### config.mk
export PLATFORM = ihp-sg13g2
export DESIGN_NAME = start_stop_det
export DESIGN_NICKNAME = d
export VERILOG_FILES = /design/src/rtl/start_stop_det.sv
export SDC_FILE = /design/constraint.sdc
export NUM_CORES = 1
export LEC_CHECK = 0
export ABC_AREA = 0
export BUFFER_PORTS_ARGS = -buffer_cell sg13g2_buf_2
export CORE_AREA = 20 20 83 86
export CTS_CLUSTER_SIZE = 5
export DETAILED_ROUTE_END_ITERATION = 10
export DIE_AREA = 0 0 103 106
export MAX_ROUTING_LAYER = Metal4
export SLEW_MARGIN = 25
export SYNTH_ARGS = -nofsm -noshare
export SYNTH_HDL_FRONTEND = slang
export SYNTH_SLANG_ARGS = --single-unit
### constraint.sdc
create_clock -name clk -period 2.55 [get_ports clk]
set_clock_uncertainty 0.1 [all_clocks]
set_input_delay 0.51 -clock clk [delete_from_list [all_inputs] [get_ports clk]]
set_output_delay 0.51 -clock clk [all_outputs]
set_load 0.05 [all_outputs]
### src/rtl/start_stop_det.sv
`default_nettype none
// ============================================================================
// Module      : start_stop_det
// Description : I2C bus START / repeated START / STOP detector. Synchronizes
//               and glitch-filters the raw SDA/SCL lines, tracks bus-busy
//               state and emits filtered SCL edge strobes for a slave shifter.
// Revision    : 1.0 - initial release
// ============================================================================
module start_stop_det #(
    parameter int SYNC_STAGES = 2,  // flops per synchronizer chain (2..4)
    parameter int FILTER_LEN  = 3   // cycles a new level must persist (1..15)
) (
    input  logic clk,
    input  logic rst,
    input  logic SDA_in,
    input  logic SCL_in,
    output logic start_found,
    output logic repeated_start,
    output logic stop_found,
    output logic bus_busy,
    output logic scl_rise,
    output logic scl_fall
);

    // Counter value at which the next increment would reach FILTER_LEN.
    localparam logic [3:0] c_filt_last = 4'(FILTER_LEN - 1);

    typedef enum logic [0:0] {
        S_IDLE = 1'b0,
        S_BUSY = 1'b1
    } state_t;

    // Line index 0 is SDA, index 1 is SCL.
    logic [1:0] w_raw;
    logic [1:0] w_filt;

    assign w_raw = {SCL_in, SDA_in};

    generate
        for (genvar gi = 0; gi < 2; gi++) begin : g_line
            logic [SYNC_STAGES-1:0] r_sync;
            logic [3:0]             r_cnt;
            logic                   r_filt;
            logic                   w_synced;

            assign w_synced = r_sync[SYNC_STAGES-1];

            // Metastability chain; resets to the idle (high) bus level.
            always_ff @(posedge clk or posedge rst) begin
                if (rst) begin
                    r_sync <= '1;
                end else begin
                    r_sync <= {r_sync[SYNC_STAGES-2:0], w_raw[gi]};
                end
            end

            // Accept a new level only after it persists FILTER_LEN cycles.
            always_ff @(posedge clk or posedge rst) begin
                if (rst) begin
                    r_cnt  <= 4'd0;
                    r_filt <= 1'b1;
                end else if (w_synced == r_filt) begin
                    r_cnt <= 4'd0;
                end else if (r_cnt == c_filt_last) begin
                    r_filt <= w_synced;
                    r_cnt  <= 4'd0;
                end else begin
                    r_cnt <= r_cnt + 4'd1;
                end
            end

            assign w_filt[gi] = r_filt;
        end
    endgenerate

    logic   w_sda_f;
    logic   w_scl_f;
    logic   r_prev_sda;
    logic   r_prev_scl;
    logic   w_scl_hi;
    logic   w_start;
    logic   w_stop;
    state_t r_state;

    assign w_sda_f  = w_filt[0];
    assign w_scl_f  = w_filt[1];
    // SCL must be high both before and after the SDA change; a simultaneous
    // SCL edge therefore suppresses START/STOP.
    assign w_scl_hi = r_prev_scl & w_scl_f;
    assign w_start  = r_prev_sda & ~w_sda_f & w_scl_hi;
    assign w_stop   = ~r_prev_sda & w_sda_f & w_scl_hi;

    // Edge history, bus-state FSM and registered one-cycle event strobes.
    always_ff @(posedge clk or posedge rst) begin
        if (rst) begin
            r_prev_sda     <= 1'b1;
            r_prev_scl     <= 1'b1;
            r_state        <= S_IDLE;
            start_found    <= 1'b0;
            repeated_start <= 1'b0;
            stop_found     <= 1'b0;
            bus_busy       <= 1'b0;
            scl_rise       <= 1'b0;
            scl_fall       <= 1'b0;
        end else begin
            r_prev_sda     <= w_sda_f;
            r_prev_scl     <= w_scl_f;
            start_found    <= w_start;
            repeated_start <= w_start & (r_state == S_BUSY);
            stop_found     <= w_stop;
            scl_rise       <= ~r_prev_scl & w_scl_f;
            scl_fall       <= r_prev_scl & ~w_scl_f;
            case (r_state)
                S_IDLE: begin
                    // A STOP seen while idle is still strobed but changes nothing.
                    if (w_start) begin
                        r_state  <= S_BUSY;
                        bus_busy <= 1'b1;
                    end
                end
                S_BUSY: begin
                    if (w_stop) begin
                        r_state  <= S_IDLE;
                        bus_busy <= 1'b0;
                    end
                end
                default: begin
                    r_state  <= S_IDLE;
                    bus_busy <= 1'b0;
                end
            endcase
        end
    end

endmodule
`default_nettype wire
**After elaboration in Yosys (flattened, before gate mapping)**

Cells that the tools add are included.

- Register bits: 23
- Bits of input ports: 4

- $add $sub $neg: 2
- Equality and inequality tests: 6
- Multiplexer cells: 10
- Bitwise logic cells: 15
- Reductions and logical operators: 3

Operators by type and width:

| kind | count |
|---|---|
| 2-to-1 mux 4 bit | 4 |
| adder 4 x 1 -> 4 bit, second input constant | 2 |
| bitwise AND 1 bit | 8 |
| equality test 4 x 2 -> 1 bit, second input constant | 2 |
| inverter 1 bit | 7 |
| AND reduction 2 bit | 3 |
| 2-to-1 mux 1 bit | 4 |
| inequality test 2 bit, second input constant | 2 |
| case mux 1 bit (2 select lines) | 2 |
| equality test 1 bit | 2 |

**Longest topological paths before layout**

Gate-level depths: netlist of the first run.

- Depth after elaboration: 5
- Mapped depth: 3
- Gate-level depth less buffers: 3

**Worst setup path after synthesis of the first run**

Ideal clock, no wire load.

- Kind: reg-to-output
- Start: reg bus_busy
- End: out bus_busy
- Data arrival time: 0.304 ns
- Path slack: 1.636 ns
- Cell stages (with the launch flop): 1
- Buffers on the path: 0
- Cells stage by stage: dfrbpq_1

RTL lines:

| element | line | RTL |
|---|---|---|
| from (decl) | 20 | `output logic bus_busy,` |
| from (signal assigned) | 102 | `bus_busy <= 1'b0;` |
| from (signal assigned) | 118 | `bus_busy <= 1'b1;` |
| from (signal assigned) | 124 | `bus_busy <= 1'b0;` |

No word-level cell between the ends.

==> out/metrics.cfg, run 1 <==
[outcome]
status=complete, no violations

[yosys]
synth_largest_area_cell=sg13g2_dfrbpq_1
post_synth.cell_area_avg_um2=22.4
synth_fp_nets=76
most_common_cell_in_the_synthesized_netlist=sg13g2_dfrbpq_1
yosys.area.top_type_share_pct=70.0
ys_seq_elements=23
ys.flop_type=sg13g2_dfrbpq_1
yosysWarnings=1
proportion_of_synthesized_chip_area_in_sequential_cells_pct=70.0
yosysUniqueCellTypes=17
synthTopCellsByCount=sg13g2_dfrbpq_1, sg13g2_nor2_1, sg13g2_a21oi_1, sg13g2_nor2b_1, sg13g2_o21ai_1
netlist_top_cells_area=sg13g2_dfrbpq_1, sg13g2_nor2_1, sg13g2_xor2_1
syn_area_mm2=0.00161
synthesis.instances=72

[power]
internal_power_of_the_cells_w=0.000774
pwr-share-comb_pct=22.1
switching_share_pct=24.4
power.share.sequential_pct=67.4
switching_power_w=0.000250
power_frac_clock_pct=10.5
p_leak_nw=132
max-vdd-ir-drop_v=0.00297
power_per_cell_area_mw_per_mm2=579
power.total_w=0.00102

[routing]
ant_nets=0
detail_route.wirelength.metal2_um=951
dr.pass1.iters=2
drt-vias-per-instance=5.41
detail_route.wl_per_cell_um=19.7
dr_wl_metal4_um=0
route.detailed.drc=0
metal3WireLength_um=837
via_count=492
routed_wl_mm=1.79
drt-initial-drc-count=32

[worst_setup_path]
critical_path.startpoint_type=primary input
critPathArrivalTime_ns=1.15
worstSetupEndpointType=asynchronous set/reset pin
worst_path_max_delay_cell=sg13g2_buf_1
worst_path_most_repeated_cell=sg13g2_buf_1
crit_path_max_fanout=5
timing.critical_path.buf_inv=5
setup.worst_path.class=primary input to asynchronous set/reset pin
worstPathRequired_ns=2.49
cpLargestDelayFamily=buffers and inverters
ordered_cell_list_for_the_critical_path=buf_2, inv_1, buf_1, buf_1, buf_1
timing.critical_path.slowest_cell_delay_ns=0.17

[place]
io_buffers=9
placement.cell_area_mm2=0.00172
place_congestion=0.599
hpwl_mm=1.36

[die]
design.die.area_mm2=0.0109
fp.dieH_um=106
design.core.area_mm2=0.00377
taps=0
pin_count=10
start_util_pct=42.6
die_w_um=103
number_of_standard_cell_rows_in_the_floorplan=16

[sta]
maxSlewHeadroom_pct=92.9
fin_hold_ws_ns=0.104
timing.final.max_slew_violations=0
finalSetupViolCount=0
totalNegativeSetupSlack_ns=0
hold_viol=0
drv_fanout=0
fmax_mhz=822
period_share_pct=47.7
tightestPinTransition_ns=0.178
grt_setup_unrepaired=no
period_needed_ns=1.22

[clock_tree]
cts_root_buf=sg13g2_buf_2
ctsLongestPathBuffers=2
tritoncts=built
cts_resized=0
cts_buffers=5
htree_num_levels=2
post-cts-setup-buffers=0
path_clk_slew_ns=0.06
clk_latency_ns=0.19
cts_hold_repair.buffers=0
cts_sinks=23

[job]
timing.max_cap.violations=0

[cells_and_area]
num-fill-cells=225
multi_input_area_um2=466
post_route_cells_drive_above_1_share_pct=17.6
antenna_cells_inserted=0
layout_cell_area_excl_fill_mm2=0.00177
area.growth.synth_to_final_pct=10.0
design.final.nets=96
area.sequential_mm2=0.00113

[global_route]
globalRouteOverflowTotal=0
first_global_vias=514
grt_first_pass_wirelength_mm=3.00
maximum_number_of_pins_on_one_net_before_global_route_repair=8
grt_usage_pct=3.84
grt_antenna_before_repair=0

[hold_path]
min_path_type=flip-flop to flip-flop

metrics by stage:
stage	setup slack (ns)	cells	utilization, %
after floorplan	1.34	72	-
after global placement	1.13	85	45.6
after detailed placement	1.12	85	45.6
after CTS	1.32	91	46.9
after global routing	1.25	91	46.9
final	1.33	91	46.9
worst register-to-register path: stages, from the launching register on:
cell and delay, ns:
sg13g2_dfrbpq_1 0.25, sg13g2_nor2b_1 0.15, sg13g2_and2_1 0.11, sg13g2_and2_1 0.08
state kept, by name, indices dropped and copies added, names as in the netlist:
register,count
r_prev_sda,1
g_line.r_cnt,8
r_state,1
stop_found,1
scl_rise,1
start_found,1
scl_fall,1
r_prev_scl,1
g_line.r_sync,4
bus_busy,1
repeated_start,1
g_line.r_filt,2
kinds of logic after synthesis:
family	count (synthesis)	share of synthesized area [%]
buf+inv	3	1.01
compound gates	10	5.64
mux	3	3.38
xor+xnor	6	5.41
simple gates	27	14.5
flops	23	70.0
cell usage in the layout (no fill, tap or decap), drive strengths merged:
master	Yosys	final
nand3	2	2
mux2	3	3
buf	0	18
nand2	3	3
nor2b	6	6
nand3b	1	1
xnor2	2	2
nor2	9	9
xor2	4	4
nand2b	3	3
o21ai	5	5
dfrbpq	23	23
or2	1	1
inv	3	4
a21oi	5	5
and2	2	2
final timing paths:
check,start,endpoint,slack (ns),cells after the start
max,rst,repeated_start,1.33,5
min,g_line[1].r_sync[0],g_line[1].r_sync[1],0.10,0
max reg2reg,g_line[0].r_filt,repeated_start,1.74,3
min reg2reg,g_line[1].r_sync[0],g_line[1].r_sync[1],0.10,0
max in group clk,bus_busy,bus_busy,1.39,1
min in group asynchronous,rst,r_prev_sda,0.48,2
routing by layer:
layer / share of wire, % / track usage (%)
Metal4: 0 / 0
Metal2: 53 / 6.71
Metal5: 0 / -
Metal3: 47 / 4.54
power by group through the flow:
stage,registers (W),clock network (W),logic (W)
final,0.000691,0.000107,0.000227
after floorplan,0.000746,0,0.000122
after global placement,0.000699,0,0.000228
after CTS,0.000691,0.000112,0.000231
after detailed placement,0.000700,0,0.000230
after global routing,0.000702,0.000122,0.000252
final cells by class:
class                      instances  share of cell area [%]
inverter                           3                   0.922
clock buffer                       5                    2.56
timing repair buffer              13                    6.25
multi-input combinational         46                    26.3
sequential                        23                    63.6
clock inverter                     1                   0.307
No activity file was read; power rests on OpenSTA's default activity.
==> inputs of run 2 (changes only) <==
- clock period: 2.55 -> 1 ns (I/O delays scaled with it)
==> out/metrics.cfg, run 2 (synthesis results as in run 1) <==
[die]
number_of_standard_cell_rows_in_the_floorplan=16
fp.dieH_um=106
design.core.area_mm2=0.00377
pin_count=10
start_util_pct=42.6
die_w_um=103
design.die.area_mm2=0.0109
taps=0

[routing]
routed_wl_mm=1.83
via_count=494
ant_nets=0
dr_wl_metal4_um=0
detail_route.wirelength.metal2_um=968
drt-vias-per-instance=5.31
detail_route.wl_per_cell_um=19.6
drt-initial-drc-count=11
dr.pass1.iters=2
metal3WireLength_um=857
route.detailed.drc=0

[worst_setup_path]
critical_path_cell_count=1
crit_path_max_fanout=3
critical_path.reg2reg.startpoint=g_line[0].r_filt
critical_path.startpoint_type=flip-flop
ordered_cell_list_for_the_critical_path=buf_2
setup.worst_path.class=flip-flop to output pin
critical_path.startpoint=bus_busy
r2r_setup_slack_ns=0.18
worstSetupEndpointType=output pin
timing.critical_path.buf_inv=1
crit_path_end=bus_busy
rr_endpoint=g_line[0].r_cnt[0]
critPathArrivalTime_ns=0.56
reg2reg_depth=3
worst_path_max_delay_cell=sg13g2_dfrbpq_1
cpLargestDelayFamily=flip-flops
timing.critical_path.slowest_cell_delay_ns=0.21
worstPathRequired_ns=0.70

[clock_tree]
cts_sinks=23
cts_resized=0
htree_num_levels=2
clk_latency_ns=0.19
path_clk_slew_ns=0.06
cts_buffers=5
tritoncts=built
ctsLongestPathBuffers=2
cts_root_buf=sg13g2_buf_2

[sta]
fmax_mhz=1160
period_needed_ns=0.862
drv_fanout=0
fin_hold_ws_ns=0.102
period_share_pct=86.2
tightestPinTransition_ns=0.205
hold_viol=0
grt_setup_unrepaired=no
maxSlewHeadroom_pct=91.8
timing.final.max_slew_violations=0
setup_slack_ns=0.138
finalSetupViolCount=0
totalNegativeSetupSlack_ns=0

[place]
placement.cell_area_mm2=0.00172
hpwl_mm=1.33
io_buffers=9
place_congestion=0.601
dp_worst_setup_slack_ns=0.137

[job]
timing.max_cap.violations=0

[global_route]
grt_antenna_before_repair=0
first_global_vias=536
grt_first_pass_wirelength_mm=3.02
maximum_number_of_pins_on_one_net_before_global_route_repair=9
grt_usage_pct=3.76
globalRouteOverflowTotal=0

[cells_and_area]
most-common-layout-cells=sg13g2_dfrbpq_1, sg13g2_buf_2, sg13g2_nor2_1
design.final.nets=98
register_bank_with_the_most_flops=g_line.r_cnt
largest_register_ffs=8
post_route_cells_drive_above_1_share_pct=18.3
mostFrequentLayoutCell=sg13g2_dfrbpq_1
biggestRegsByFlops=g_line.r_cnt x8, g_line.r_sync x4, g_line.r_filt x2
area.growth.synth_to_final_pct=12.2
utilization_pct=47.8
antenna_cells_inserted=0
layout_cell_area_excl_fill_mm2=0.00181

[power]
power_per_cell_area_mw_per_mm2=1450
p_leak_nw=133
max-vdd-ir-drop_v=0.00612

[outcome]
status=complete, no violations

[hold_path]
min_path_type=flip-flop to flip-flop

## run 2: worst min path at each step
stage	cells past startpoint	slack, ns	from	endpoint
floorplan	0	0.08	g_line[0].r_sync[0]	g_line[0].r_sync[1]
global placement	0	0.08	g_line[1].r_sync[0]	g_line[1].r_sync[1]
detailed placement	0	0.09	g_line[1].r_sync[0]	g_line[1].r_sync[1]
CTS	0	0.10	g_line[1].r_sync[0]	g_line[1].r_sync[1]
global route	0	0.10	g_line[0].r_sync[0]	g_line[0].r_sync[1]
finish	0	0.10	g_line[1].r_sync[0]	g_line[1].r_sync[1]
## run 2: repair_timing
action / in CTS / in global routing
setup endpoints to repair: 0 / 0
setup buffers: 0 / 0
endpoints found under the hold margin: 2 / 0
hold buffers: 2 / 0
## run 2: power by group
part	internal [W]	switching [W]
clock	0.000103	0.000179
sequential	0.00161	0.000150
combinational	0.000262	0.000315
## run 2: routing by layer
layer,share of wire (%),global-route usage [%]
Metal3,47,4.71
Metal4,0,0
Metal5,0,-
Metal2,53,6.21
## run 2: cell type report
class                   count  area (um^2)
multi-input cells          46          466
inverters                   3         16.3
fillers                   208         1970
flip-flops and latches     23         1130
clock inverters             1         5.44
clock buffers               5         45.4
repair buffers             15          145
## run 2: metrics by stage
| stage | std cells | power, W |
|---|---|---|
| after floorplan | 72 | 0.00221 |
| after global placement | 85 | 0.00235 |
| after detailed placement | 85 | 0.00237 |
| after CTS | 93 | 0.00265 |
| after global routing | 93 | 0.00275 |
| final | 93 | 0.00262 |
==> inputs of run 3 (changes only) <==
- RECOVER_POWER: not set -> 100
==> out/metrics.cfg, run 3 (synthesis results as in run 1) <==
[sta]
tightestPinTransition_ns=0.220
period_share_pct=87.3
drv_fanout=0
finalSetupViolCount=0
totalNegativeSetupSlack_ns=0
hold_viol=0
maxSlewHeadroom_pct=91.2
timing.final.max_slew_violations=0
period_needed_ns=0.873
fmax_mhz=1150
grt_setup_unrepaired=no

[routing]
routed_wl_mm=1.81
route.detailed.drc=0
via_count=488
dr.pass1.iters=4
detail_route.wl_per_cell_um=19.5
drt-vias-per-instance=5.25
ant_nets=0
drt-initial-drc-count=8

[cells_and_area]
area.growth.synth_to_final_pct=11.0
most-common-layout-cells=sg13g2_dfrbpq_1, sg13g2_nor2_1, sg13g2_buf_2, sg13g2_buf_1, sg13g2_nor2b_1
multi_input_area_um2=459
post_route_cells_drive_above_1_share_pct=9.68
register_bank_with_the_most_flops=g_line.r_cnt
largest_register_ffs=8
area.sequential_mm2=0.00113
antenna_cells_inserted=0
num-fill-cells=212
biggestRegsByFlops=g_line.r_cnt x8, g_line.r_sync x4, g_line.r_filt x2
design.final.nets=98
mostFrequentLayoutCell=sg13g2_dfrbpq_1

[worst_setup_path]
setup.worst_path.class=flip-flop to output pin
timing.critical_path.buf_inv=1
ordered_cell_list_for_the_critical_path=buf_1
critPathArrivalTime_ns=0.57
critical_path.startpoint_type=flip-flop
crit_path_max_fanout=1
cpLargestDelayFamily=buffers and inverters
timing.critical_path.slowest_cell_delay_ns=0.20
worst_path_max_delay_cell=sg13g2_buf_1
worstSetupEndpointType=output pin
worstPathRequired_ns=0.70

[place]
io_buffers=9
place_congestion=0.601
hpwl_mm=1.33

[job]
timing.max_cap.violations=0

[clock_tree]
cts_hold_repair.buffers=2
post-cts-setup-buffers=0
path_clk_slew_ns=0.06
tritoncts=built
clk_latency_ns=0.19
cts_sinks=23
htree_num_levels=2
ctsLongestPathBuffers=2
cts_resized=0
cts_root_buf=sg13g2_buf_2
cts_buffers=5

[global_route]
grt_first_pass_wirelength_mm=3.02
maximum_number_of_pins_on_one_net_before_global_route_repair=9
grt_usage_pct=3.76
first_global_vias=536
grt_antenna_before_repair=0
globalRouteOverflowTotal=0

[die]
fp.dieH_um=106
number_of_standard_cell_rows_in_the_floorplan=16
design.die.area_mm2=0.0109
taps=0
design.core.area_mm2=0.00377
die_w_um=103
pin_count=10
start_util_pct=42.6

[power]
p_leak_nw=133
power.total_w=0.00259
power_per_cell_area_mw_per_mm2=1450
max-vdd-ir-drop_v=0.00606

[hold_path]
min_path_type=flip-flop to flip-flop

[outcome]
status=complete, no violations

run 3: power by group:
part	internal, W	total, W	switching (W)
clock network	0.000103	0.000281	0.000177
logic	0.000239	0.000553	0.000314
registers	0.00161	0.00176	0.000145
run 3: layer usage:
layer   wire length (um)  vias to the layer above  GRT usage (%)
Metal1                 -                      295              -
Metal2               967                      193           6.21
Metal3               845                        0           4.71
Metal4                 0                        0              0
Metal5                 0                        -              -
run 3: stage by stage:
step	hold WS (ns)	cell area [um^2]	worst slack [ns]	std cells	util (%)
after global routing	0.103	1790	0.0679	93	47.4
after global placement	0.0848	1720	0.153	85	45.6
final	0.102	1790	0.127	93	47.4
after detailed placement	0.0860	1720	0.137	85	45.6
after floorplan	0.0836	1610	0.103	72	-
after CTS	0.104	1810	0.114	93	47.8
run 3: final cells by class:
cell class | instances | share of cell area, %
Inverter | 3 | 0.914
Sequential cell | 23 | 63.0
Clock buffer | 5 | 2.54
Timing Repair Buffer | 15 | 7.51
Clock inverter | 1 | 0.305
Multi-Input combinational cell | 46 | 25.7
run 3: worst paths after layout:
kind	start	to	slack [ns]	cells after the start
max in group asynchronous	rst	stop_found	0.34	3
worst max register to register	g_line[0].r_filt	g_line[0].r_cnt[0]	0.19	3
min in group asynchronous	rst	g_line[1].r_sync[1]	0.18	2
worst min-delay path	g_line[1].r_sync[0]	g_line[1].r_sync[1]	0.10	0
worst max-delay path	repeated_start	repeated_start	0.13	1
worst min register to register	g_line[1].r_sync[0]	g_line[1].r_sync[1]	0.10	0
